==> src/rtl/timer_pkg.sv <==
// Shared types and constants for the interval timer.
package timer_pkg;

  typedef enum logic [1:0] {
    IDLE = 2'd0,
    RUN  = 2'd1,
    DONE = 2'd2
  } state_t;

  localparam logic MODE_RELOAD  = 1'b0;
  localparam logic MODE_ONESHOT = 1'b1;

endpackage

==> src/rtl/timer_controller_tick_divider.sv <==
// Prescale counter: emits one tick every divide+1 enabled clocks.
module tick_divider #(
  parameter int unsigned PrescaleBits = 4
) (
  input  logic                    clock,
  input  logic                    reset,
  input  logic                    enable,
  input  logic                    clear,
  input  logic [PrescaleBits-1:0] divide,
  output logic                    tick
);

  logic [PrescaleBits-1:0] r_pcount;
  logic                    w_hit;

  assign w_hit = (r_pcount == divide);
  assign tick  = enable && w_hit;

  // Count 0..divide while enabled, wrapping on the tick; clear has priority.
  always_ff @(posedge clock) begin
    if (reset || clear) begin
      r_pcount <= '0;
    end else if (enable) begin
      if (w_hit) r_pcount <= '0;
      else       r_pcount <= r_pcount + PrescaleBits'(1);
    end
  end

endmodule

==> src/rtl/timer_controller.sv <==
// Programmable interval timer: config handshake, start/stop control,
// one-shot or auto-reload expiry around a Size-bit up-counter.
module timer_controller
  import timer_pkg::*;
#(
  parameter int unsigned Size         = 5,
  parameter int unsigned PrescaleBits = 4
) (
  input  logic                    clock,
  input  logic                    reset,
  input  logic                    cfg_valid,
  output logic                    cfg_ready,
  input  logic [Size-1:0]         cfg_period,
  input  logic [PrescaleBits-1:0] cfg_prescale,
  input  logic                    cfg_oneshot,
  input  logic                    start,
  input  logic                    stop,
  output logic [Size-1:0]         count,
  output logic                    running,
  output logic                    expired
);

  state_t                  r_state;
  logic [Size-1:0]         r_count;
  logic [Size-1:0]         r_period;
  logic [PrescaleBits-1:0] r_prescale;
  logic                    r_oneshot;
  logic                    r_running;
  logic                    r_expired;

  logic w_cfg_fire;
  logic w_start_ok;
  logic w_stop_run;
  logic w_div_enable;
  logic w_div_clear;
  logic w_tick;

  // Config is only taken while the counter is not running.
  assign cfg_ready  = (r_state != RUN);
  assign w_cfg_fire = cfg_valid && cfg_ready;

  // A start is honoured only with a nonzero stored period, no stop, and no
  // config being written in the same cycle.
  assign w_start_ok = start && !stop && !w_cfg_fire && cfg_ready &&
                      (r_period != '0);
  assign w_stop_run = stop && (r_state == RUN);

  // Stop suppresses any coincident tick by gating the divider.
  assign w_div_enable = (r_state == RUN) && !stop;
  assign w_div_clear  = w_start_ok || w_stop_run;

  tick_divider #(
    .PrescaleBits(PrescaleBits)
  ) u_tick_divider (
    .clock  (clock),
    .reset  (reset),
    .enable (w_div_enable),
    .clear  (w_div_clear),
    .divide (r_prescale),
    .tick   (w_tick)
  );

  // Config registers latch on an accepted handshake.
  always_ff @(posedge clock) begin
    if (reset) begin
      r_period   <= '0;
      r_prescale <= '0;
      r_oneshot  <= MODE_RELOAD;
    end else if (w_cfg_fire) begin
      r_period   <= cfg_period;
      r_prescale <= cfg_prescale;
      r_oneshot  <= cfg_oneshot;
    end
  end

  // Timer FSM with registered count, running and expiry pulse.
  always_ff @(posedge clock) begin
    if (reset) begin
      r_state   <= IDLE;
      r_count   <= '0;
      r_running <= 1'b0;
      r_expired <= 1'b0;
    end else begin
      r_expired <= 1'b0;
      case (r_state)
        IDLE, DONE: begin
          if (w_start_ok) begin
            r_state   <= RUN;
            r_count   <= '0;
            r_running <= 1'b1;
          end
        end
        RUN: begin
          if (stop) begin
            r_state   <= IDLE;
            r_running <= 1'b0;
          end else if (w_tick) begin
            if (r_count == r_period) begin
              r_expired <= 1'b1;
              if (r_oneshot == MODE_ONESHOT) begin
                r_state   <= DONE;
                r_running <= 1'b0;
              end else begin
                r_count <= '0;
              end
            end else begin
              r_count <= r_count + Size'(1);
            end
          end
        end
        default: begin
          r_state   <= IDLE;
          r_running <= 1'b0;
        end
      endcase
    end
  end

  assign count   = r_count;
  assign running = r_running;
  assign expired = r_expired;

endmodule

==> config.mk <==
export PLATFORM = asap7
export DESIGN_NAME = timer_controller
export DESIGN_NICKNAME = d
export VERILOG_FILES = /design/src/rtl/timer_pkg.sv /design/src/rtl/timer_controller_tick_divider.sv /design/src/rtl/timer_controller.sv
export SDC_FILE = /design/constraint.sdc
export NUM_CORES = 1
export LEC_CHECK = 0
export ABC_AREA = 1
export BUFFER_PORTS_ARGS = -buffer_cell BUFx2_ASAP7_75t_R
export CORE_MARGIN = 0.75
export CORE_UTILIZATION = 45
export CORNER = BC
export CTS_CLUSTER_SIZE = 10
export DETAILED_ROUTE_END_ITERATION = 16
export PLACE_DENSITY = 0.67
export SETUP_SLACK_MARGIN = 10.0
export SLEW_MARGIN = 10
export SYNTH_ARGS = -nofsm -noshare
export SYNTH_HDL_FRONTEND = slang
export SYNTH_SLANG_ARGS = --single-unit
==> constraint.sdc <==
# times in ps, capacitances in fF
create_clock -name clock -period 255 [get_ports clock]
set_clock_uncertainty 20 [all_clocks]
set_input_delay 25.5 -clock clock [delete_from_list [all_inputs] [get_ports clock]]
set_output_delay 25.5 -clock clock [all_outputs]
set_load 1 [all_outputs]
==> impl_metrics.ini, run 1 <==
[global_routing]
globalRoute.totalOverflow = 0
grt_max_degree = 21
grt_first_pass_wirelength_um = 592
first_global_vias = 1408
grt_usage_pct = 6.63

[detailed_routing]
m4_length_um = 20
viasPerCell = 5.66
drt_drc_violations_left = 0
wl_m3_um = 174
num_vias = 1483
wl_m2_um = 145
postRouteAntennaNets = 0
drt_pre_antenna_iters = 2
routed_wl_um = 351
initialDrtViolationCount = 27
top_signal_layer_used = M5
wl_per_cell_um = 1.34

[place]
pre_cts_ws_ps = 43.4
io_buffer_count = 22
place.detailed.hpwl_um = 273
finalWeightedCongestion = 0.512
placement.cell_area_um2 = 23.9
dpl.cell_count = 235

[cts]
cts.reportedPaths.clkPinSlew_ps = 30
tritoncts = done
cts_max_level = 1
clock_sink_count = 22
clkLatencyLatePin_ps = 36
cts_buffers = 3
cts-root-to-sink-buffers = 2
root_buffer = BUFx2

[logic_synthesis]
synth_top_area_cell = DFFHQNx1
post_synth.cell_area_avg_um2 = 0.128
synth_cell_type_count = 27
asyncSetResetFlopFracSynth_pct = 0
ys_seq_elements = 22
yosysWarningCount = 1
synth_common_cells = 28 x NAND2x1, 22 x DFFHQNx1, 19 x INVx1
netlist.area_leader.share_pct = 29.8
post-synth-top-count-cell = NAND2x1
netlist_instances = 169
synth.area.top_cells = DFFHQNx1 30%, NAND2x1 11%, XOR2x2 6.7%
yosysSeqAreaShare_pct = 29.8
synth_fp_nets = 184
syn-cell-area_um2 = 21.5
synth_top_flop_cell = DFFHQNx1

[sta]
report.final.hold_viol_count = 0
timing.setup.tns_ps = 0
setup_viol = 0
drv_slew = 0
relSlewSlack_pct = 61.3
fin_crit_sh_pct = 84.0
grt_setup_unrepaired = false
timing.fmax_mhz = 4670
setup_ws_ps = 40.8
worst_hold_slack_ps = 6.27
finalWorstPathRequiredPeriod_ps = 214
tightest_slew_ps = 124

[final_layout]
num_antenna_cells = 0
drive_gt1_share_pct = 41.5
finalInstanceArea_um2 = 25.9
instances_no_fill = 262
area_growth_syn_to_layout_pct = 20.2
final_nets = 228

[floorplanning]
core-area_um2 = 46.7
overall_die_area_um2 = 70.9
initial_core_util_pct = 46.2
row_count = 25
fp.dieW_um = 8.42
io-pin-count = 23
floorplan.die.height_um = 8.42

[outcome]
status = completed

[setup_path]
critPathRequiredTime_ps = 264
timing.critical_path.slowest_stage_cell = DFFHQNx1
sort_of_element_at_the_start_of_the_critical_path = register
worstSetupEndpointType = register
critPathArrivalTime_ps = 223
worstReg2RegStart = running
classification_of_the_worst_setup_path = register to register
crit_path_cell_trace = BUFx3, NOR2x1, NAND2x1, INVx1, AOI21x1, NAND2x1, OAI21x1, AOI21x1
critPathLaunch = running
path_max_fanout = 5
cpPeakStageDelay_ps = 57

[hold_path]
launch_instance_of_the_worst_min_delay_path = stop
worst_min_delay_path_category = primary input to register

[job]
drv.max_cap_violation_count = 0

[power_and_ir_drop]
power_per_cell_area_nw_per_um2 = 10700
power.ir.vdd_worst_uv = 2470
power_leakage_nw = 16.0
-- per-stage QoR --
| stage | power (mW) | utilization [%] |
|---|---|---|
| after floorplan | 0.204 | - |
| after global placement | 0.212 | 51.3 |
| after detailed placement | 0.212 | 51.3 |
| after CTS | 0.278 | 55.5 |
| after global routing | 0.285 | 55.5 |
| final | 0.277 | 55.5 |
-- state kept, by name (all words and copies together) (netlist names) --
signal	cells
running	1
u_tick_divider.r_pcount	4
r_prescale	4
count	5
r_oneshot	1
r_state	1
r_period	5
expired	1
-- worst paths after layout --
kind	end	slack, ps	cells after the start
max reg2reg	count[4]	41	8
min	u_tick_divider.r_pcount[0]	6	4
max	count[4]	41	8
min reg2reg	r_state[1]	30	1
-- layout make-up --
class                   count  area, um2
well taps                  50       1.46
clock buffers               3      0.219
clock inverters             1     0.0729
flip-flops and latches     22       6.42
fillers                   263       20.8
repair buffers             46       3.37
multi-input cells         117       13.2
inverters                  23       1.15
-- power by group --
part / switching (mW) / internal, mW
clock network: 0.0436 / 0.0184
logic: 0.0360 / 0.0357
registers: 0.00727 / 0.136
total: 0.0868 / 0.190
-- repair_timing --
| action | in CTS | in global routing |
|---|---|---|
| endpoints found under the hold margin | 17 | 0 |
| hold buffers | 23 | 0 |
| setup buffers | 0 | 0 |
| resized for setup | 0 | 0 |
-- cells by family (layout without fill, tap and decap cells) --
family | Yosys count | after routing | share of synthesized area (%)
AND/OR/NAND/NOR | 65 | 65 | 29.9
flip-flops | 22 | 22 | 29.8
AO/OA/AOI/OAI | 34 | 34 | 17.9
buffers and inverters | 30 | 73 | 8.93
XOR/XNOR | 18 | 18 | 13.5
-- critical path: cells and delay by family (launching register included) --
kind / cells / cell delay, ps
buf+inv: 2 / 38
simple gates: 3 / 58
compound gates: 3 / 31
flops: 1 / 57
-- routing by layer --
metal | global-route usage (%) | vias up
M6 | 0 | 0
M4 | 1.62 | 15
M2 | 15.4 | 778
M1 | - | 624
M5 | 1.90 | 0
M7 | 0 | -
M3 | 13.3 | 66
-- layout by cell type (no fill, tap or decap) --
| cell type | Yosys | final |
|---|---|---|
| AND2x2 | 1 | 1 |
| AND3x1 | 5 | 5 |
| AND3x2 | 2 | 2 |
| AND5x1 | 1 | 1 |
| AO21x1 | 3 | 3 |
| AOI21x1 | 9 | 9 |
| BUFx2 | 5 | 48 |
| BUFx3 | 0 | 1 |
| DFFHQNx1 | 22 | 22 |
| INVx1 | 19 | 19 |
| INVx2 | 3 | 3 |
| INVx3 | 0 | 1 |
| INVx8 | 1 | 1 |
| NAND2x1 | 28 | 28 |
| NAND2x2 | 1 | 1 |
| NAND3x1 | 6 | 6 |
| NOR2x1 | 16 | 16 |
| NOR2x2 | 2 | 2 |
| NOR3x1 | 1 | 1 |
| OA211x2 | 10 | 10 |
| OA21x2 | 1 | 1 |
| OAI21x1 | 11 | 11 |
| OR3x1 | 1 | 1 |
| OR4x1 | 1 | 1 |
| XNOR2x1 | 1 | 1 |
| XNOR2x2 | 8 | 8 |
| XOR2x2 | 9 | 9 |
No activity file was read; power rests on OpenSTA's default activity.
==> run 2: changes to the inputs <==
==> constraint.sdc (replaced) <==
# times in ps, capacitances in fF
create_clock -name clock -period 200 [get_ports clock]
set_clock_uncertainty 20 [all_clocks]
set_input_delay 20 -clock clock [delete_from_list [all_inputs] [get_ports clock]]
set_output_delay 20 -clock clock [all_outputs]
set_load 1 [all_outputs]
==> run 2 against run 1 <==
Clock-buffer cell count did not move. Sequential power is 27% higher. Clock power is 30% higher. Critical endpoint is now u_tick_divider.r_pcount[3].
==> impl_metrics.ini, run 2 (synthesized netlist as in run 1, its figures left out) <==
[setup_path]
critPathArrivalTime_ps = 197
cp.buffers_inverters = 2
worstSetupEndpointType = register
worstRegToRegCells = 6
path_max_fanout = 5
crit_path_cell_trace = BUFx3, AND3x4, BUFx3, NAND2x1, AND2x2, AND3x2
critPathRequiredTime_ps = 209
critPathLaunch = r_state[1]
timing.critical_path.slowest_stage_cell = DFFHQNx2
worstReg2RegStart = r_state[1]
cpLargestDelayFamily = simple AND/OR/NAND/NOR gates
cpPeakStageDelay_ps = 51
critPathMostFrequentCell = BUFx3
sort_of_element_at_the_start_of_the_critical_path = register
worstSetupPathDepth = 6
timing.reg2reg.setup_slack_ps = 12
classification_of_the_worst_setup_path = register to register

[final_layout]
instances_no_fill = 286
layout_commonest_cell = BUFx2
fillerInstances = 263
area_growth_syn_to_layout_pct = 33.1
finalInstanceArea_um2 = 28.7
most-common-layout-cells = 48 x BUFx2, 26 x NAND2x1, 24 x BUFx3, 19 x DFFHQNx1, 17 x INVx1
num_antenna_cells = 0
drive_gt1_share_pct = 53.0
final_nets = 252
final_core_utilization_pct = 61.5

[hold_path]
worst_min_delay_path_category = primary input to register
worst_hold_path_cells = 6
launch_instance_of_the_worst_min_delay_path = cfg_valid

[sta]
relSlewSlack_pct = 85.5
worst_hold_slack_ps = 1.34
finalWorstPathRequiredPeriod_ps = 188
grt_setup_unrepaired = true
setup_viol = 0
report.final.hold_viol_count = 0
drv_slew = 0
fin_crit_sh_pct = 94.1
setup_ws_ps = 11.8
timing.fmax_mhz = 5310
timing.setup.tns_ps = 0
tightest_slew_ps = 46.4

[global_routing]
grt_usage_pct = 7.60
grt_first_pass_wirelength_um = 668
grt_max_degree = 21
gr_util_m2_pct = 16.9
grtUsagem3_pct = 15.9
grt_use_m4_pct = 1.74
globalRoute.totalOverflow = 0
grt.busiest_layer = M2
first_global_vias = 1520

[floorplanning]
overall_die_area_um2 = 70.9
io-pin-count = 23
core-area_um2 = 46.7
row_count = 25
floorplan.die.height_um = 8.42
fp.dieW_um = 8.42
initial_core_util_pct = 46.2

[cts]
root_buffer = BUFx2
cts.reportedPaths.clkPinSlew_ps = 30
tritoncts = done
cts_max_level = 1
clock_sink_count = 22
cts_buffers = 3
cts-root-to-sink-buffers = 2
clkLatencyLatePin_ps = 37

[power_and_ir_drop]
power_leakage_nw = 19.7
power.ir.vdd_worst_uv = 3930
power_per_cell_area_nw_per_um2 = 13000
fin_total_pwr_mw = 0.372

[place]
io_buffer_count = 22
place.detailed.hpwl_um = 295
placement.cell_area_um2 = 25.2
pre_cts_ws_ps = 1.48
dpl.cell_count = 248
finalWeightedCongestion = 0.533

[detailed_routing]
drt_pre_antenna_iters = 2
num_vias = 1579
postRouteAntennaNets = 0
drt_drc_violations_left = 0
wl_per_cell_um = 1.41
initialDrtViolationCount = 10
viasPerCell = 5.52
routed_wl_um = 404

[job]
drv.max_cap_violation_count = 0

[outcome]
status = completed
run 2: tightest hold or removal path: stages:
cell and delay (ps):
BUFx2 11, AOI21x1 5, NAND2x1 8, OAI21x1 10
NAND2x1 10, AOI21x1 7
run 2: final timing paths:
| check | to |
|---|---|
| worst max register to register | u_tick_divider.r_pcount[3] |
| worst max-delay path | u_tick_divider.r_pcount[3] |
| worst min register to register | r_state[1] |
| worst min-delay path | r_state[1] |
run 2: layer usage:
| metal | part of all wire [%] | routed length [um] | up-vias |
|---|---|---|---|
| M1 | - | - | 671 |
| M2 | 39 | 159 | 839 |
| M3 | 52 | 211 | 52 |
| M4 | 5.0 | 20 | 17 |
| M5 | 3.0 | 12 | 0 |
| M6 | 0 | 0 | 0 |
| M7 | 0 | 0 | - |
run 2: final cells by class:
type                            instances  area, um2  area share [%]
Timing Repair Buffer                   70       5.53            19.3
Multi-Input combinational cell        117       13.8            48.0
Inverter                               23       1.18            4.12
Clock inverter                          1     0.0729           0.254
Sequential cell                        22       6.46            22.5
Clock buffer                            3      0.219           0.763
Tap cell                               50       1.46            5.08
run 2: where the power goes:
group / leakage, nW / switching, mW / internal, mW
registers: 3.71 / 0.00754 / 0.173
clock network: 0.179 / 0.0570 / 0.0235
logic: 15.9 / 0.0543 / 0.0557
total: 19.7 / 0.119 / 0.253
run 2: what timing repair did:
item / in CTS / in global routing
gates resized for setup: 5 / 7
pin swaps: 0 / 9
hold buffers: 23 / 0
setup buffers: 2 / 9
hold endpoints to repair: 18 / 0
endpoints found under the setup margin: 9 / 10
